This design was run with a modified .lib file in place of the original IHP SG13G2 PDK's. Gate delays, capacitances and power were changed (see the excerpt below), so these are not the results of the original IHP SG13G2. The PDK's .lef, .gds and wire RC files are unchanged.

`config.mk`:
```
export PLATFORM = ihp-sg13g2
export DESIGN_NAME = bus_arbiter
export DESIGN_NICKNAME = d
export VERILOG_FILES = /design/src/rtl/bus_arbiter.sv
export SDC_FILE = /design/constraint.sdc
export NUM_CORES = 1
export LEC_CHECK = 0
export ABC_AREA = 1
export BUFFER_PORTS_ARGS = -buffer_cell sg13g2_buf_4
export CORE_UTILIZATION = 50
export DETAILED_ROUTE_END_ITERATION = 16
export LIB_FILES = /design/modified/sg13g2_stdcell_typ_1p20V_25C.lib
export PLACE_DENSITY = 0.8
export SYNTH_ARGS = -nofsm -noshare
export SYNTH_HDL_FRONTEND = slang
export SYNTH_SLANG_ARGS = --single-unit
```
`constraint.sdc`:
```
create_clock -name clk -period 3 [get_ports clk]
set_input_delay 0.3 -clock clk [delete_from_list [all_inputs] [get_ports clk]]
set_output_delay 0.3 -clock clk [all_outputs]
set_load 0.005 [all_outputs]
```
`src/rtl/bus_arbiter.sv`:
```
// Two-master, one-slave bus arbiter. M0 is a read-only fetch port and M1 is a load/store port.
// Round-robin between the masters, with a per-transfer wait timeout.
module bus_arbiter #(
    parameter int ADDR_W  = 64,
    parameter int DATA_W  = 64,
    parameter int TIMEOUT = 15
) (
    input  logic                clk,
    input  logic                rst,
    input  logic                m0_req,
    input  logic [ADDR_W-1:0]   m0_addr,
    output logic                m0_gnt,
    output logic                m0_valid,
    output logic [DATA_W-1:0]   m0_rdata,
    output logic                m0_err,
    input  logic                m1_req,
    input  logic                m1_we,
    input  logic [ADDR_W-1:0]   m1_addr,
    input  logic [DATA_W-1:0]   m1_wdata,
    input  logic [DATA_W/8-1:0] m1_wmask,
    output logic                m1_gnt,
    output logic                m1_valid,
    output logic [DATA_W-1:0]   m1_rdata,
    output logic                m1_err,
    output logic                s_req,
    output logic                s_we,
    output logic [ADDR_W-1:0]   s_addr,
    output logic [DATA_W-1:0]   s_wdata,
    output logic [DATA_W/8-1:0] s_wmask,
    input  logic                s_ack,
    input  logic [DATA_W-1:0]   s_rdata
);

    typedef enum logic [1:0] {IDLE, BUSY_M0, BUSY_M1} state_t;

    state_t     state;
    state_t     state_next;
    logic       rr_m1;
    logic [7:0] wait_cnt;
    logic       m0_elig;
    logic       m1_elig;
    logic       grant_m0;
    logic       grant_m1;
    logic       done_ack;
    logic       done_timeout;

    always_ff @(posedge clk) begin
        if (!rst) state <= IDLE;
        else      state <= state_next;
    end

    // A master whose response strobe is high this cycle is masked so it cannot re-grab the bus.
    always_comb begin
        state_next   = state;
        grant_m0     = 1'b0;
        grant_m1     = 1'b0;
        done_ack     = 1'b0;
        done_timeout = 1'b0;
        m0_elig      = m0_req && !m0_valid;
        m1_elig      = m1_req && !m1_valid;
        case (state)
            IDLE: begin
                if (m0_elig && (!m1_elig || !rr_m1)) begin
                    grant_m0   = 1'b1;
                    state_next = BUSY_M0;
                end else if (m1_elig) begin
                    grant_m1   = 1'b1;
                    state_next = BUSY_M1;
                end
            end
            BUSY_M0, BUSY_M1: begin
                if (s_ack) begin
                    done_ack   = 1'b1;
                    state_next = IDLE;
                end else if (wait_cnt == 8'(TIMEOUT - 1)) begin
                    done_timeout = 1'b1;
                    state_next   = IDLE;
                end
            end
            default: state_next = IDLE;
        endcase
    end

    assign s_req  = (state != IDLE);
    assign m0_gnt = (state == BUSY_M0);
    assign m1_gnt = (state == BUSY_M1);

    // Payload is captured only at grant time, so master-side changes during BUSY are invisible to the slave.
    always_ff @(posedge clk) begin
        if (!rst) begin
            rr_m1    <= 1'b0;
            wait_cnt <= '0;
            s_we     <= 1'b0;
            s_addr   <= '0;
            s_wdata  <= '0;
            s_wmask  <= '0;
            m0_valid <= 1'b0;
            m0_err   <= 1'b0;
            m0_rdata <= '0;
            m1_valid <= 1'b0;
            m1_err   <= 1'b0;
            m1_rdata <= '0;
        end else begin
            m0_valid <= 1'b0;
            m0_err   <= 1'b0;
            m1_valid <= 1'b0;
            m1_err   <= 1'b0;
            if (grant_m0) begin
                rr_m1    <= 1'b1;
                wait_cnt <= '0;
                s_we     <= 1'b0;
                s_addr   <= m0_addr;
                s_wdata  <= '0;
                s_wmask  <= '0;
            end else if (grant_m1) begin
                rr_m1    <= 1'b0;
                wait_cnt <= '0;
                s_we     <= m1_we;
                s_addr   <= m1_addr;
                s_wdata  <= m1_wdata;
                s_wmask  <= m1_wmask;
            end else if (s_req && !s_ack) begin
                wait_cnt <= wait_cnt + 8'd1;
            end
            if (done_ack || done_timeout) begin
                if (state == BUSY_M0) begin
                    m0_valid <= 1'b1;
                    m0_err   <= done_timeout;
                    m0_rdata <= done_ack ? s_rdata : '0;
                end else begin
                    m1_valid <= 1'b1;
                    m1_err   <= done_timeout;
                    m1_rdata <= done_ack ? s_rdata : '0;
                end
            end
        end
    end

endmodule
```
`ihp-sg13g2_excerpts/config.mk`:
```
# Some lines of ihp-sg13g2/config.mk
# The design's config.mk overrides what is set with ?=.
export DONT_USE_CELLS += \
sg13g2_lgcp_1 \
sg13g2_sighold \
sg13g2_slgcp_1 \
sg13g2_dfrbp_2
export IO_PLACER_V ?= Metal2
export IO_PLACER_H ?= Metal3
export CORE_MARGIN ?= 17.5
export PLACE_DENSITY ?= 0.65
export MIN_ROUTING_LAYER    ?= Metal2
export MAX_ROUTING_LAYER    ?= Metal5
```
`ihp-sg13g2_excerpts/tech.lef`:
```
# Some lines of ihp-sg13g2/lef/sg13g2_tech.lef
LAYER Metal1
  TYPE ROUTING ;
  DIRECTION HORIZONTAL ;
  PITCH 0.42 ;
  WIDTH 0.16 ;
END Metal1
LAYER Metal2
  TYPE ROUTING ;
  DIRECTION VERTICAL ;
  PITCH 0.48 ;
  WIDTH 0.20 ;
END Metal2
LAYER Metal3
  TYPE ROUTING ;
  DIRECTION HORIZONTAL ;
  PITCH 0.42 ;
  WIDTH 0.20 ;
END Metal3
LAYER Metal4
  TYPE ROUTING ;
  DIRECTION VERTICAL ;
  PITCH 0.48 ;
  WIDTH 0.20 ;
END Metal4
LAYER Metal5
  TYPE ROUTING ;
  DIRECTION HORIZONTAL ;
  PITCH 0.42 ;
  WIDTH 0.20 ;
END Metal5
# Some lines of ihp-sg13g2/lef/sg13g2_stdcell.lef
SITE CoreSite
  CLASS CORE ;
  SIZE 0.48 BY 3.78 ;
END CoreSite
```
`ihp-sg13g2_excerpts/setRC.tcl`:
```
# Some lines of ihp-sg13g2/setRC.tcl
# kohm/um and pF/um, for estimates until the routed wires are extracted.
set_layer_rc -layer Metal2 -resistance 2.53519E-03 -capacitance 1.69121E-04
set_layer_rc -layer Metal3 -resistance 1.54329E-03 -capacitance 1.82832E-04
set_layer_rc -layer Metal4 -resistance 6.31424E-04 -capacitance 1.66454E-04
set_layer_rc -layer Metal5 -resistance 6.84051E-04 -capacitance 8.57431E-05
set_wire_rc -signal -resistance 2.07259E-03 -capacitance 1.73072E-04
set_wire_rc -clock -resistance 2.48603E-03 -capacitance 1.44812E-04
```
`ihp-sg13g2_excerpts/modified/cells.lib`:
```
/* modified .lib: these are not the original PDK's values */
/* Excerpt of the modified library that the flow read. Cells: for some kinds of gate, the type with
   the most instances after synthesis of run 1. It also covers part of the worst setup path after
   synthesis of run 1. Delay tables are given for some arcs of that path, cut to the rows and
   columns near its slews and loads. Further tables are examples, with their first few index points
   only. Other cells, attributes and tables are omitted. */
/* /design/modified/sg13g2_stdcell_typ_1p20V_25C.lib (modified) */
library (sg13g2_stdcell_typ_1p20V_25C) {
  delay_model : table_lookup;
  capacitive_load_unit (1,pf);
  leakage_power_unit : "1pW";
  time_unit : "1ns";
  voltage_unit : "1V";
  nom_voltage : 1.2;
  power_lut_template (POWER_7x7ds1) {
    variable_1 : input_transition_time;
    variable_2 : total_output_net_capacitance;
  }
  lu_table_template (TIMING_DELAY_7x7ds1) {
    variable_1 : input_net_transition;
    variable_2 : total_output_net_capacitance;
  }
  power_lut_template (passive_POWER_7x1ds1) {
    variable_1 : input_transition_time;
  }
  cell (sg13g2_a21oi_1) {
    area : 9.072;
    cell_leakage_power : 132.793;
    pin (Y) {
      direction : "output";
      function : "!((A1*A2)+B1)";
      max_capacitance : 0.3;
      timing () {
        related_pin : "A1";
        timing_sense : negative_unate;
        timing_type : combinational;
        cell_rise (TIMING_DELAY_7x7ds1) {
          index_1 ("0.0186, 0.0966, 0.174");
          index_2 ("0.001, 0.0234");
          values ( \
            "0.0562922, 0.214444", \
            "0.0871774, 0.253394", \
            "0.104084, 0.286142" \
          );
        }
      }
    }
    pin (A1) {
      direction : "input";
      capacitance : 0.00280295;
      rise_capacitance : 0.00277691;
      fall_capacitance : 0.00282899;
    }
    pin (A2) {
      direction : "input";
      capacitance : 0.00283603;
      rise_capacitance : 0.00287911;
      fall_capacitance : 0.00279294;
    }
    pin (B1) {
      direction : "input";
      capacitance : 0.00267681;
      rise_capacitance : 0.00274238;
      fall_capacitance : 0.00261124;
    }
  }
  cell (sg13g2_and3_1) {
    area : 12.7008;
    cell_leakage_power : 262.525;
    pin (X) {
      direction : "output";
      function : "(A*B*C)";
      max_capacitance : 0.3;
      timing () {
        related_pin : "A";
        timing_sense : positive_unate;
        timing_type : combinational;
        cell_rise (TIMING_DELAY_7x7ds1) {
          index_1 ("0.0186, 0.0966, 0.174");
          index_2 ("0.001, 0.0234, 0.039");
          values ( \
            "0.0836074, 0.153922, 0.194808", \
            "0.113181, 0.183971, 0.225124", \
            "0.13471, 0.206927, 0.248101" \
          );
        }
      }
      internal_power () {
        related_pin : "C";
        rise_power (POWER_7x7ds1) {
          index_1 ("0.0186, 0.0966");
          index_2 ("0.001, 0.0234");
          values ( \
            "0.00818205, 0.00847471", \
            "0.00800501, 0.00829926" \
          );
        }
      }
    }
    pin (A) {
      direction : "input";
      capacitance : 0.00261179;
      rise_capacitance : 0.00260446;
      fall_capacitance : 0.00261911;
    }
    pin (B) {
      direction : "input";
      capacitance : 0.00258984;
      rise_capacitance : 0.00263323;
      fall_capacitance : 0.00254646;
    }
    pin (C) {
      direction : "input";
      capacitance : 0.00259815;
      rise_capacitance : 0.00265391;
      fall_capacitance : 0.0025424;
    }
  }
  cell (sg13g2_buf_2) {
    area : 9.072;
    cell_leakage_power : 303.18;
    pin (X) {
      direction : "output";
      function : "A";
      max_capacitance : 0.6;
      timing () {
        related_pin : "A";
        timing_sense : positive_unate;
        timing_type : combinational;
        cell_fall (TIMING_DELAY_7x7ds1) {
          index_1 ("0.0186, 0.0966");
          index_2 ("0.001, 0.0468");
          values ( \
            "0.0506696, 0.101731", \
            "0.0807828, 0.132924" \
          );
        }
      }
    }
    pin (A) {
      direction : "input";
      capacitance : 0.0031955;
      rise_capacitance : 0.00324886;
      fall_capacitance : 0.00314213;
    }
  }
  cell (sg13g2_dfrbpq_1) {
    area : 48.9888;
    cell_leakage_power : 556.462;
    pin (Q) {
      direction : "output";
      function : "IQ";
      max_capacitance : 0.3;
      timing () {
        related_pin : "CLK";
        timing_sense : non_unate;
        timing_type : rising_edge;
        cell_rise (TIMING_DELAY_7x7ds1) {
          index_1 ("0.0186, 0.0966, 0.174");
          index_2 ("0.001, 0.0234, 0.039");
          values ( \
            "0.168817, 0.23928, 0.286062", \
            "0.209394, 0.280478, 0.327385", \
            "0.237116, 0.30807, 0.354965" \
          );
        }
      }
    }
    pin (CLK) {
      direction : "input";
      capacitance : 0.00340671;
      rise_capacitance : 0.0036523;
      fall_capacitance : 0.00312018;
      internal_power () {
        rise_power (passive_POWER_7x1ds1) {
          index_1 ("0.0186, 0.0966, 0.174");
          values ( \
            "0.00673855, 0.0065029, 0.00651901" \
          );
        }
      }
    }
    pin (D) {
      direction : "input";
      capacitance : 0.00174613;
      rise_capacitance : 0.00173372;
      fall_capacitance : 0.00175856;
    }
    pin (RESET_B) {
      direction : "input";
      capacitance : 0.00625659;
      rise_capacitance : 0.00626881;
      fall_capacitance : 0.00624641;
    }
    ff (IQ,IQN) {
      clear : "RESET_B'";
      clocked_on : "CLK";
      next_state : "D";
    }
  }
  cell (sg13g2_inv_1) {
    area : 5.4432;
    cell_leakage_power : 62.3732;
    pin (Y) {
      direction : "output";
      function : "!(A)";
      max_capacitance : 0.3;
      timing () {
        related_pin : "A";
        timing_sense : negative_unate;
        timing_type : combinational;
        cell_rise (TIMING_DELAY_7x7ds1) {
          index_1 ("0.0186, 0.0966, 0.174");
          index_2 ("0.001, 0.0234, 0.039");
          values ( \
            "0.0228268, 0.0942356, 0.142232", \
            "0.0442151, 0.141391, 0.1913", \
            "0.0548998, 0.178743, 0.234473" \
          );
        }
      }
    }
    pin (A) {
      direction : "input";
      capacitance : 0.00355564;
      rise_capacitance : 0.00361981;
      fall_capacitance : 0.00349148;
    }
  }
  cell (sg13g2_nand2_2) {
    area : 10.8864;
    pin (Y) {
      direction : "output";
      function : "!(A*B)";
      max_capacitance : 0.6;
      timing () {
        related_pin : "B";
        timing_sense : negative_unate;
        timing_type : combinational;
        cell_fall (TIMING_DELAY_7x7ds1) {
          index_1 ("0.0186, 0.0966");
          index_2 ("0.001, 0.0468");
          values ( \
            "0.0415894, 0.165149", \
            "0.0711208, 0.21099" \
          );
        }
      }
    }
    pin (A) {
      direction : "input";
      capacitance : 0.00637445;
      rise_capacitance : 0.00648001;
      fall_capacitance : 0.00626889;
    }
    pin (B) {
      direction : "input";
      capacitance : 0.00651297;
      rise_capacitance : 0.00678563;
      fall_capacitance : 0.0062403;
    }
  }
  cell (sg13g2_nand3_1) {
    area : 9.072;
    cell_leakage_power : 93.2877;
    pin (Y) {
      direction : "output";
      function : "!(A*B*C)";
      max_capacitance : 0.3;
    }
    pin (A) {
      direction : "input";
      capacitance : 0.00328294;
      rise_capacitance : 0.00332394;
      fall_capacitance : 0.00324193;
    }
    pin (B) {
      direction : "input";
      capacitance : 0.00343082;
      rise_capacitance : 0.003551;
      fall_capacitance : 0.00331064;
    }
    pin (C) {
      direction : "input";
      capacitance : 0.00339625;
      rise_capacitance : 0.00353428;
      fall_capacitance : 0.00325822;
    }
  }
  cell (sg13g2_nor2b_1) {
    area : 9.072;
    cell_leakage_power : 149.797;
    pin (Y) {
      direction : "output";
      function : "!(A+!B_N)";
      max_capacitance : 0.3;
      internal_power () {
        related_pin : "B_N";
        rise_power (POWER_7x7ds1) {
          index_1 ("0.0186, 0.0966, 0.174");
          index_2 ("0.001, 0.0234");
          values ( \
            "0.0049334, 0.00512252", \
            "0.00482075, 0.00506282", \
            "0.00478304, 0.00500538" \
          );
        }
      }
    }
    pin (A) {
      direction : "input";
      capacitance : 0.00385899;
      rise_capacitance : 0.00395654;
      fall_capacitance : 0.00376145;
    }
    pin (B_N) {
      direction : "input";
      capacitance : 0.00299103;
      rise_capacitance : 0.00303089;
      fall_capacitance : 0.00295118;
    }
  }
  cell (sg13g2_nor2b_2) {
    area : 12.7008;
    pin (Y) {
      direction : "output";
      function : "!(A+!B_N)";
      max_capacitance : 0.6;
      timing () {
        related_pin : "A";
        timing_sense : negative_unate;
        timing_type : combinational;
        cell_rise (TIMING_DELAY_7x7ds1) {
          index_1 ("0.0186, 0.0966, 0.174");
          index_2 ("0.001, 0.0468");
          values ( \
            "0.0230414, 0.125189", \
            "0.038479, 0.151682", \
            "0.0462774, 0.176867" \
          );
        }
      }
    }
    pin (A) {
      direction : "input";
      capacitance : 0.00748658;
      rise_capacitance : 0.00769293;
      fall_capacitance : 0.00728024;
    }
    pin (B_N) {
      direction : "input";
      capacitance : 0.00353822;
      rise_capacitance : 0.00359703;
      fall_capacitance : 0.00347941;
    }
  }
  cell (sg13g2_nor3_2) {
    area : 16.3296;
    pin (Y) {
      direction : "output";
      function : "!(A+B+C)";
      max_capacitance : 0.6;
      timing () {
        related_pin : "C";
        timing_sense : negative_unate;
        timing_type : combinational;
        cell_rise (TIMING_DELAY_7x7ds1) {
          index_1 ("0.0186, 0.0966");
          index_2 ("0.001, 0.0468");
          values ( \
            "0.0347234, 0.190144", \
            "0.0521455, 0.212129" \
          );
        }
      }
    }
    pin (A) {
      direction : "input";
      capacitance : 0.00760279;
      rise_capacitance : 0.00751596;
      fall_capacitance : 0.00768962;
    }
    pin (B) {
      direction : "input";
      capacitance : 0.00759238;
      rise_capacitance : 0.0075902;
      fall_capacitance : 0.00759454;
    }
    pin (C) {
      direction : "input";
      capacitance : 0.00735484;
      rise_capacitance : 0.00758096;
      fall_capacitance : 0.00712871;
    }
  }
  cell (sg13g2_tiehi) {
    area : 7.2576;
    cell_leakage_power : 80.7119;
    pin (L_HI) {
      direction : "output";
      function : "1";
    }
  }
  cell (sg13g2_xnor2_1) {
    area : 14.5152;
    cell_leakage_power : 313.575;
    pin (Y) {
      direction : "output";
      function : "!(A^B)";
      max_capacitance : 0.3;
      timing () {
        related_pin : "A";
        timing_sense : non_unate;
        timing_type : combinational;
        cell_rise (TIMING_DELAY_7x7ds1) {
          index_1 ("0.0186, 0.0966, 0.174");
          index_2 ("0.001, 0.0234");
          values ( \
            "0.055484, 0.190143", \
            "0.0835766, 0.222955", \
            "0.101028, 0.251294" \
          );
        }
      }
    }
    pin (A) {
      direction : "input";
      capacitance : 0.00550935;
      rise_capacitance : 0.00554188;
      fall_capacitance : 0.00547683;
    }
    pin (B) {
      direction : "input";
      capacitance : 0.00498654;
      rise_capacitance : 0.00500742;
      fall_capacitance : 0.00496567;
    }
  }
}
```
# results with the modified .lib
Word level (Yosys, flattened, before mapping)
Cells that the tools add are included.

cells by class
  add/subtract/negate cells = 1
  multipliers = 0
  divide/modulo/power cells = 0
  magnitude comparators = 0
  equality and inequality tests = 5
  shift-type cells = 0
  muxes and demuxes = 22
  bitwise logic cells = 3
  reduce and logical (&&, ||, !) cells = 23

operators by type and width
  kind                 number
  $mux 64              3
  $mux 1               14
  $add 8x1->8 const B  1
  $eq 8x4->1 const B   1
  $mux 2               4
  $reduce_and 2->1     4
  $ne 3x3->1 const B   2
  $reduce_or 3->1      2
  $logic_not 1->1      5
  $logic_and 1x1->1    4
  $pmux 2 s2           1
  $reduce_bool 2->1    2
  $reduce_or 2->1      2
  $not 1->1            3
  $reduce_and 3->1     1
  $eq 2x1->1 const B   1
  $eq 2x2->1 const B   1
  $logic_not 2->1      1
  $logic_or 1x1->1     2

storage, ports and cells
  register bits after elaboration = 280
  latch bits = 0
  bits in writable memories = 0
  bits in read-only memories = 0
  input port bits = 270
  output and inout port bits = 272
  logic and storage cells = 67
  memories = 0

Depth between registers and ports, before layout
Gate-level depths: netlist of run 1.

  word-level depth = 9
  mapped depth = 12
  gate-level depth less buffers = 10

Least setup slack after synthesis of run 1
OpenSTA, ideal clock, no wires.

  path type = input -> register
  start point = input port m1_req
  end point = register s_addr[57]
  arrival time = 0.935 ns
  slack = 1.935 ns
  stages on the path = 10
  buffers on the path = 2
  cell sequence = nand2_2 nor2b_2 nor2_1 nor3_2 nor2_1 buf_2 buf_2 nor2_1 nor2_1 nor2_1

on the way
  cells in the longest elaborated chain, start to end = 7
  elaborated cells between the ends (all ways) = 11
  those cells by class = 6 x mux; 5 x reduce/logical

ends and longest elaborated chain
  item                                                 RTL line  source
  start: declaration                                   16        input logic m1_req,
  $logic_and 1x1->1 (*)                                60        m1_elig = m1_req && !m1_valid;
  $logic_not 1->1                                      63        if (m0_elig && (!m1_elig || !rr_m1)) begin
  $logic_or 1x1->1                                     63
  $logic_and 1x1->1                                    63
  $mux 1                                               63
  $mux 1                                               61        case (state)
  $mux 64 / $reduce_bool 2->1 (equally long branches)  -
  end signal: assignment                               112       s_addr <= m0_addr;
  end signal: assignment                               119       s_addr <= m1_addr;
  end: declaration                                     27        output logic [ADDR_W-1:0] s_addr,

Every way passes the cells marked *; elsewhere a longest branch is shown, timed or not.
A chain may end at the register's enable or synchronous reset.

Worst setup path after layout of run 1
  start point = register state[1]
  end point = register s_addr[57]

on the way
  cells in the longest elaborated chain, start to end = 3
  elaborated cells between the ends (all ways) = 5
  those cells by class = 3 x mux; 2 x reduce/logical

ends and longest elaborated chain
  item                                                 RTL line  source
  start: declaration                                   36        state_t state;
  start signal: assignment                             49        else state <= state_next;
  $logic_not 2->1 (*)                                  61
  $mux 1                                               61
  $mux 64 / $reduce_bool 2->1 (equally long branches)  -

Marks and branches as above.

Use of the excerpt's cells after synthesis of run 1
instances and area
  cell                           number  area of all instances (sq um)
  nor2b_1                        522     4735.6
  dfrbpq_1                       280     13716.9
  inv_1                          141     767.5
  nand3_1                        65      589.7
  and3_1                         64      812.9
  buf_2                          57      517.1
  nor2b_2                        2       25.4
  nand2_2                        2       21.8
  a21oi_1                        2       18.1
  nor3_2                         1       16.3
  xnor2_1                        1       14.5
  tiehi                          1       7.3
  types not in the excerpt (12)  660     5254.5
  total                          1798    26497.5

Worst setup path after synthesis of run 1, arc by arc
OpenSTA, ideal clock, no wires.

start of the path
  path type = input -> register
  arrival at the input port = 0.3000 ns

arcs
  cell     arc   transitions  input slew (ns)  fanout  output load (pF)  cell delay (ns)
  nand2_2  B->Y  rise->fall   0.0000           3       0.0184            0.0799
  nor2b_2  A->Y  fall->rise   0.0855           2       0.0079            0.0530
  nor2_1   B->Y  rise->fall   0.0466           2       0.0108            0.0422
  nor3_2   C->Y  fall->rise   0.0378           5       0.0204            0.1053
  nor2_1   B->Y  rise->fall   0.1240           1       0.0031            0.0415
  buf_2    A->X  fall->fall   0.0277           10      0.0351            0.0923
  buf_2    A->X  fall->fall   0.0540           10      0.0405            0.1088
  nor2_1   A->Y  fall->rise   0.0608           1       0.0040            0.0544
  nor2_1   B->Y  rise->fall   0.0415           1       0.0038            0.0266
  nor2_1   B->Y  fall->rise   0.0253           1       0.0017            0.0313

at the end point
  arrival time = 0.9354 ns
  required time = 2.8706 ns
  slack = 1.9352 ns

# results with the modified .lib
==> run metrics, run 1 <==
compound-cell area share of the yosys netlist 0.0685%; worst-case clock skew 0.00798 ns; Critical R2R Launch state[1]; die area 70,300 um2; Final Non-Filler Cells 2,719; Area contributors post-synth dfrbpq_1, nor2b_1, nor2_1; fin crit share 65.9%; Longest Clk Path Bufs 3; R2R cell count 12; Die Width 265 um; max-fanout violation count 0; hold-fix buffers at CTS 0; Tot GR Track Use 12.6%; # setup viols final 0; antenna violations before repair 0; Worst EP arrival 2.11 ns; Clock Latency Late Sink 0.26 ns; Synth area leader dfrbpq_1; total grt overflow 0; Pwr Density 208 nW/um2; max-cap violations 0; GP Congestion 0.610; status finished clean; RSZ-0062 raised after global routing no; Final Cell Area 38,500 um2; FF-to-FF End s_addr[57]; post-synth top area share 51.8%; htree depth 3; DP Area 36,500 um2; largest family of logic cells by synthesized area simple AND/OR/NAND/NOR gates; most frequent cell after synthesis nor2b_1; Fmax 506 MHz; Leak Pwr 1620 nW; Initial Util 50.8%; sequential-to-total area share from yosys stat 51.8%; Final Hold Viols 0; Final Util 73.8%; Yosys reg bits 280; n_diodes 0; vias in the first global route 14.2k; number of port buffers 541; nature of the critical path startpoint flip-flop; routed wire length 70,100 um; Syn Inst Count 1,798; Metal2 WL 37,800 um; Distinct cells, synth 24; Syn. warnings 1; hold slack 0.196 ns; reg2reg setup slack 1.02 ns; post-synthesis mux area share 0%; residual DRC count 0; fin. max-slew vios 0; largest net degree at the start of global routing 9; Max VDD drop 5370 uV; Avg Cell Area, Syn 14.7 um2; via count 13.8k; pin slew with the least headroom to its limit 0.307 ns; Metal4 WL 2520 um; TritonRoute pass-1 iters 4; CTS Buf Count 44; simple-gate share of the synthesized area 40.6%; clock root buffer master buf_8; Setup Buffers After CTS 0; clock sinks 280; Post-CTS Resized 0; Rows 60; Synth Flop Type dfrbpq_1; fraction of synthesized cell area in xor and xnor cells 0.0548%; peak fanout along the critical path 8; WS Path Type flip-flop to flip-flop; setup_tns 0 ns; Max-slew headroom 87.8%; CP Launch Point state[1]; worst hold path startpoint m1_wdata[14]; worst hold stages 3; Starting DRT DRC Count 649; Crit path required time 3.13 ns; fillers 2,371; Core Region 52,100 um2; Metal3 wire len 29,700 um; dpl hpwl 59,000 um; CTS clk-pin slew, worst paths 0.02 ns; worst hold path endpoint s_wdata[14]; Max Used Layer Metal5; first-pass GRT wire length 103,000 um; area delta synth->final 45.3%; Hold Crit Class primary input to flip-flop; TAP cells 0; I/O pin count 542; average wire per standard cell 25.8 um; die height 265 um; commonest cells in the netlist nor2b_1, nor2_1, dfrbpq_1; CP endpoint kind flip-flop; Inst Count DP 2,670; nets 2,986; CTS tree built; synthesized cell area 26,500 um2; Final min period 1.98 ns; Antenna Violating Nets Remaining 0; post-DR vias/cell 5.09; share of post-route cells with drive strength above 1 22.1%
==> cell type report <==
cell class	count	area [um2]	share of cell area (%)
repair buffers	717	9130	23.7
tie cells	280	2030	5.28
multi-input cells	1247	10800	28.0
flip-flops and latches	280	13700	35.6
inverters	146	807	2.10
clock buffers	49	2030	5.26
==> placed cells by master (no fill, tap or decap), drive strengths merged <==
master	count
a21oi	2
and2	1
and3	64
buf	766
dfrbpq	280
inv	146
nand2	8
nand2b	1
nand3	65
nor2	430
nor2b	524
nor3	150
nor4	1
tiehi	280
xnor2	1
==> per-layer routing <==
| layer | GRT usage [%] | up-vias |
|---|---|---|
| Metal5 | 0 | - |
| Metal4 | 0.550 | 2 |
| Metal3 | 19.2 | 296 |
| Metal2 | 32.1 | 6244 |
| Metal1 | - | 7300 |
==> worst max-delay path, stage by stage (launching register included) <==
cell and delay [ns]:
dfrbpq_1 0.22, nor2_1 0.11, inv_2 0.09, nor3_1 0.27, buf_1 0.20, buf_1 0.17
buf_1 0.18, buf_1 0.14, buf_1 0.15, buf_1 0.15, nor3_1 0.06, nor2_1 0.07
nor2_1 0.03
==> report_power, final <==
part           internal [W]  switching [W]
Combinational      0.000692       0.000804
Clock               0.00183        0.00129
Sequential          0.00329       0.000108
==> cells by family after synthesis <==
family	count (synthesis)
other	1
AOI/OAI and AO/OA	2
and+or+nand+nor	1244
xor gates and xnor gates	1
buffers and inverters	270
DFF	280
==> per-stage QoR <==
step                      worst slack (ns)  power (W)
after global routing                 0.848    0.00832
final                                 1.02    0.00801
after global placement                1.04    0.00486
after floorplan                       1.94    0.00420
after CTS                             1.04    0.00803
after detailed placement             0.918    0.00490
==> worst max path at each step <==
stage | end | slack [ns]
global route | s_addr[58] | 0.85
detailed placement | s_addr[57] | 0.92
global placement | s_addr[52] | 1.04
finish | s_addr[57] | 1.02
floorplan | s_addr[57] | 1.94
CTS | s_addr[57] | 1.04
==> registers in the layout (all words and copies together), names as in the netlist <==
| register | cells |
|---|---|
| s_addr | 64 |
| m1_rdata | 64 |
| wait_cnt | 8 |
| s_wdata | 64 |
| rr_m1 | 1 |
| s_we | 1 |
| s_wmask | 8 |
| m1_valid | 1 |
| state | 2 |
| m0_err | 1 |
| m0_rdata | 64 |
| m1_err | 1 |
| m0_valid | 1 |
Note: power is estimated with default switching activity, not from simulation.
==> run 2, diff against run 1 <==
==> constraint.sdc (replaced) <==
create_clock -name clk -period 2.02 [get_ports clk]
set_input_delay 0.202 -clock clk [delete_from_list [all_inputs] [get_ports clk]]
set_output_delay 0.202 -clock clk [all_outputs]
set_load 0.005 [all_outputs]
# results with the modified .lib
==> run 2 against run 1 <==
Net effect:
- count of clock-buffer cells in the layout is the same
- total power grew 49%
- global-route usage grew 0.14 points
- via count shrank 0.43%
- worst hold slack lost 0.10 ns
- sequential power grew 48%
- final area grew 0.24%
- non-clock buffer count grew 3
- die area is the same
- utilization grew 0.18 points
- critical path depth shrank 3
- critical path type unchanged
- largest power group unchanged
- highest routed layer is now Metal4
==> run metrics, run 2 (same netlist as run 1, synthesis figures left out) <==
Top Family by Delay on Critical Path buffers and inverters; routed wire length 70,300 um (+0.33%); Longest Clk Path Bufs 3 (unchanged); via count 13.8k (-0.43%); Buf+Inv Stages, Crit Path 5 (-2); die height 265 um (unchanged); Worst EP arrival 1.77 ns (-0.34 ns); Setup Buffers After CTS 0 (unchanged); GR Util Metal2 32.7% (+0.56 points); peak fanout along the critical path 8 (unchanged); most heavily used metal layer in global routing Metal2; share of post-route cells with drive strength above 1 22.5% (+0.42 points); hold slack 0.0939 ns (-0.102 ns); Final min period 1.65 ns (-0.322 ns); Critical Path, Cell by Cell nor2_1 -> inv_2 -> nor3_2 -> buf_1 -> buf_1 -> buf_1 -> buf_1 -> nor2_1 -> nor3_1; Initial Util 50.8% (unchanged); RSZ-0062 raised after global routing no; leading cell types in the layout, fill and taps excluded buf_4, nor2b_1, nor2_1; CP endpoint kind flip-flop; CTS Buf Count 44 (unchanged); DP Area 36,600 um2 (+0.25%); CTS clk-pin slew, worst paths 0.02 ns (about the same); worst-case clock skew 0.0113 ns (+0.00329 ns); nets 2,989 (+0.10%); nature of the critical path startpoint flip-flop; WS Path Type flip-flop to flip-flop; vias in the first global route 14.2k (+0.15%); n_diodes 0 (unchanged); residual DRC count 0 (unchanged); clock sinks 280 (unchanged); max-cap violations 0 (unchanged); TAP cells 0 (unchanged); commonest non-fill, non-tap cell in the layout buf_4; Max-slew headroom 87.8% (about the same); global-route Metal4 utilization 0.263% (-0.29 points); total grt overflow 0 (unchanged); hold-fix buffers at CTS 0 (unchanged); Fmax 604 MHz (+19%); area delta synth->final 45.6%; Metal3 usage 19.5% (+0.28 points); Post-CTS Resized 0 (unchanged); number of port buffers 541 (unchanged); antenna violations before repair 0 (unchanged); setup_tns 0 ns (unchanged); Final Cell Area 38,600 um2 (+0.24%); Starting DRT DRC Count 802 (+24%); Leak Pwr 1600 nW (-1.2%); Die Width 265 um (unchanged); Hold Crit Class primary input to flip-flop; average wire per standard cell 25.8 um (+0.22%); Pwr Density 309 nW/um2 (+48%); max-fanout violation count 0 (unchanged); Core Region 52,100 um2 (unchanged); clock root buffer master buf_8; Tot GR Track Use 12.8% (+0.14 points); Crit path required time 2.13 ns (-1.00 ns); Top cell by count, worst path buf_1; I/O pin count 542 (unchanged); Max VDD drop 21,600 uV (+300%); Final Hold Viols 0 (unchanged); fin. max-slew vios 0 (unchanged); Antenna Violating Nets Remaining 0 (unchanged); die area 70,300 um2 (unchanged); GP Congestion 0.611 (+0.13%); # setup viols final 0 (unchanged); fillers 2,434 (+2.7%); fin crit share 81.9% (+16 points); Clock Latency Late Sink 0.27 ns (about the same); pin slew with the least headroom to its limit 0.307 ns (+0.0000114 ns); post-DR vias/cell 5.06 (-0.54%); TritonRoute pass-1 iters 4 (unchanged); status finished clean; CP max-delay cell dfrbpq_1; Rows 60 (unchanged); first-pass GRT wire length 104,000 um (+1.1%); slowest stage delay, CP 0.22 ns (-0.05 ns); htree depth 3 (unchanged); dpl hpwl 59,100 um (+0.24%); CTS tree built; largest net degree at the start of global routing 9 (unchanged)
==> run 2: metal layers <==
layer / up-vias / routed length, um / part of all wire, %
Metal2: 6186 / 37900 / 54
Metal1: 7301 / - / -
Metal5: - / 0 / 0
Metal3: 295 / 30000 / 43
Metal4: 0 / 2370 / 3.4
==> run 2: power breakdown <==
| group | switching (W) | total (W) | internal, W |
|---|---|---|---|
| clock network | 0.00191 | 0.00463 | 0.00272 |
| logic | 0.00120 | 0.00224 | 0.00104 |
| registers | 0.000158 | 0.00504 | 0.00488 |
==> run 2: stage by stage <==
stage          worst slack [ns]  cells  utilization, %  total power [W]
2_1_floorplan             0.971   2077               -          0.00624
3_3_place_gp              0.409   2673            70.1          0.00723
3_5_place_dp              0.365   2673            70.1          0.00728
4_1_cts                   0.385   2722            74.0           0.0119
5_1_grt                   0.238   2722            74.0           0.0124
6_report                  0.365   2722            74.0           0.0119
==> run 2: layout make-up <==
type	count	area (um2)	area share, %
inverter	146	807	2.09
multi-input combinational	1247	10800	27.9
tie	280	2030	5.27
timing repair buffer	720	9220	23.9
sequential	280	13700	35.5
clock buffer	49	2030	5.25
==> run 2: worst reg2reg max path: cells and delay by family (launching register included) <==
kind	cells	stage delay (ns)
buf+inv	5	0.80
simple gates	4	0.49
flops	1	0.22
==> run 2: worst paths after layout <==
kind	slack [ns]	cells after the start	to	start
hold / removal	0.09	3	s_wdata[2]	m1_wdata[2]
hold reg to reg	0.31	2	s_wdata[6]	s_wdata[6]
setup / recovery	0.37	9	s_wdata[38]	state[1]
setup reg to reg	0.37	9	s_wdata[38]	state[1]
==> run 3, diff against run 2 <==
==> constraint.sdc (replaced) <==
create_clock -name clk -period 1.65 [get_ports clk]
set_input_delay 0.165 -clock clk [delete_from_list [all_inputs] [get_ports clk]]
set_output_delay 0.165 -clock clk [all_outputs]
set_load 0.005 [all_outputs]
# results with the modified .lib
==> run 3 against run 2 <==
Net effect:
- clock skew shrank 0.0045 ns
- largest power group unchanged
- maximum frequency grew 14%
- wire length shrank 0.12%
==> run metrics, run 3 (same netlist as run 1, synthesis figures left out) <==
clock root buffer master buf_8; Leak Pwr 1600 nW (+0.19%); peak fanout along the critical path 8 (unchanged); residual DRC count 0 (unchanged); TAP cells 0 (unchanged); vias in the first global route 14.2k (+0.042%); area delta synth->final 46.2%; Final Hold Viols 0 (unchanged); worst hold stages 3 (unchanged); die area 70,300 um2 (unchanged); reg2reg setup slack 0.20 ns (-0.17 ns); commonest non-fill, non-tap cell in the layout buf_4; Antenna Violating Nets Remaining 0 (unchanged); CP endpoint kind flip-flop; GP Congestion 0.617 (+0.93%); dpl hpwl 59,200 um (+0.13%); CP Launch Point state[1]; worst hold path startpoint m1_wdata[47]; Max VDD drop 8400 uV (-61%); Max-slew headroom 88.9% (+1.2 points); Final min period 1.45 ns (-0.201 ns); WS Path Type flip-flop to flip-flop; worst-case clock skew 0.00678 ns (-0.00449 ns); antenna violations before repair 0 (unchanged); status finished clean; Rows 60 (unchanged); share of post-route cells with drive strength above 1 22.6% (+0.038 points); Critical R2R Launch state[1]; setup_tns 0 ns (unchanged); Tot GR Track Use 12.7% (-0.063 points); htree depth 3 (unchanged); fin crit share 88.1% (+6.2 points); nets 3,011 (+0.74%); Pwr Density 377 nW/um2 (+22%); largest net degree at the start of global routing 9 (unchanged); Initial Util 50.8% (unchanged); RSZ-0062 raised after global routing no; Setup Buffers After CTS 0 (unchanged); die height 265 um (unchanged); clock sinks 280 (unchanged); # setup viols final 0 (unchanged); CTS tree built; max-fanout violation count 0 (unchanged); Multi-input gate area 10,800 um2 (about the same); n_diodes 0 (unchanged); max-cap violations 0 (unchanged); R2R cell count 10 (+1); Clock Latency Late Sink 0.26 ns (about the same); Die Width 265 um (unchanged); nature of the critical path startpoint flip-flop; I/O pin count 542 (unchanged); Crit path required time 1.78 ns (-0.35 ns); Inst Count DP 2,695 (+0.82%); Hold Crit Class primary input to flip-flop; post-DR vias/cell 5.03 (-0.67%); total grt overflow 0 (unchanged); average wire per standard cell 25.6 um (-0.92%); register area 13,700 um2 (unchanged); FF-to-FF End s_wdata[42]; first-pass GRT wire length 104,000 um (-0.52%); Longest Clk Path Bufs 3 (unchanged); fillers 2,358 (-3.1%); worst hold path endpoint s_wdata[47]; Fmax 688 MHz (+14%); CTS Buf Count 44 (unchanged); Final Non-Filler Cells 2,744 (+0.81%); number of port buffers 541 (unchanged); leading cell types in the layout, fill and taps excluded buf_4, nor2b_1, nor2_1; pin slew with the least headroom to its limit 0.278 ns (-0.0292 ns); via count 13.8k (+0.13%); Worst EP arrival 1.58 ns (-0.19 ns); Starting DRT DRC Count 698 (-13%); TritonRoute pass-1 iters 4 (unchanged); routed wire length 70,200 um (-0.12%); Core Region 52,100 um2 (unchanged); fin. max-slew vios 0 (unchanged); CTS clk-pin slew, worst paths 0.02 ns (about the same)
[run 3: metrics by stage]
step	hold WS (ns)	total power (W)	util [%]	area (um2)	worst slack (ns)
after floorplan	0.268	0.00764	-	28500	0.601
after global placement	0.303	0.00886	70.3	36700	0.244
after CTS	0.0321	0.0146	74.3	38700	0.117
final	0.0589	0.0146	74.3	38700	0.196
after global routing	0.0250	0.0152	74.3	38700	0.0508
after detailed placement	0.305	0.00893	70.4	36700	0.171
[run 3: power by group]
group          internal [W]  switching [W]  total (W)
Sequential          0.00598       0.000192    0.00617
Combinational       0.00128        0.00147    0.00275
Clock               0.00333        0.00233    0.00567
Total                0.0106        0.00399     0.0146
[run 3: final cells by class]
class	count	area share [%]
Sequential cell	280	35.4
Timing Repair Buffer	742	24.2
Tie cell	280	5.25
Clock buffer	49	5.23
Multi-Input combinational cell	1247	27.9
Inverter	146	2.08
[run 3: what timing repair did]
action / in CTS / in global routing
endpoints found under the setup margin: 0 / 2
hold buffers: 0 / 0
gates resized for setup: 0 / 1
[run 3: how the worst max path moves through the flow]
stage	end	slack, ns	cells after the start
after global placement	s_wdata[55]	0.24	10
final	s_wdata[42]	0.20	10
after CTS	m1_rdata[34]	0.12	12
after floorplan	m0_rdata[0]	0.60	12
after global routing	s_wdata[14]	0.05	10
after detailed placement	m1_rdata[34]	0.17	12
[run 3: metal layers]
metal / up-vias / GRT usage (%) / wire length, um
Metal5: - / 0 / 0
Metal4: 0 / 0.299 / 2500
Metal3: 286 / 19.7 / 30500
Metal2: 6174 / 32.1 / 37200
Metal1: 7340 / - / -
[run 3: worst max-delay path, cell delays in order, from the launching register on]
cell      delay, ns
dfrbpq_1       0.21
nor2_1         0.10
inv_2          0.09
nor3_1         0.15
buf_2          0.13
buf_2          0.12
nor2_1         0.07
inv_2          0.07
buf_1          0.16
buf_1          0.16
nor3_1         0.06
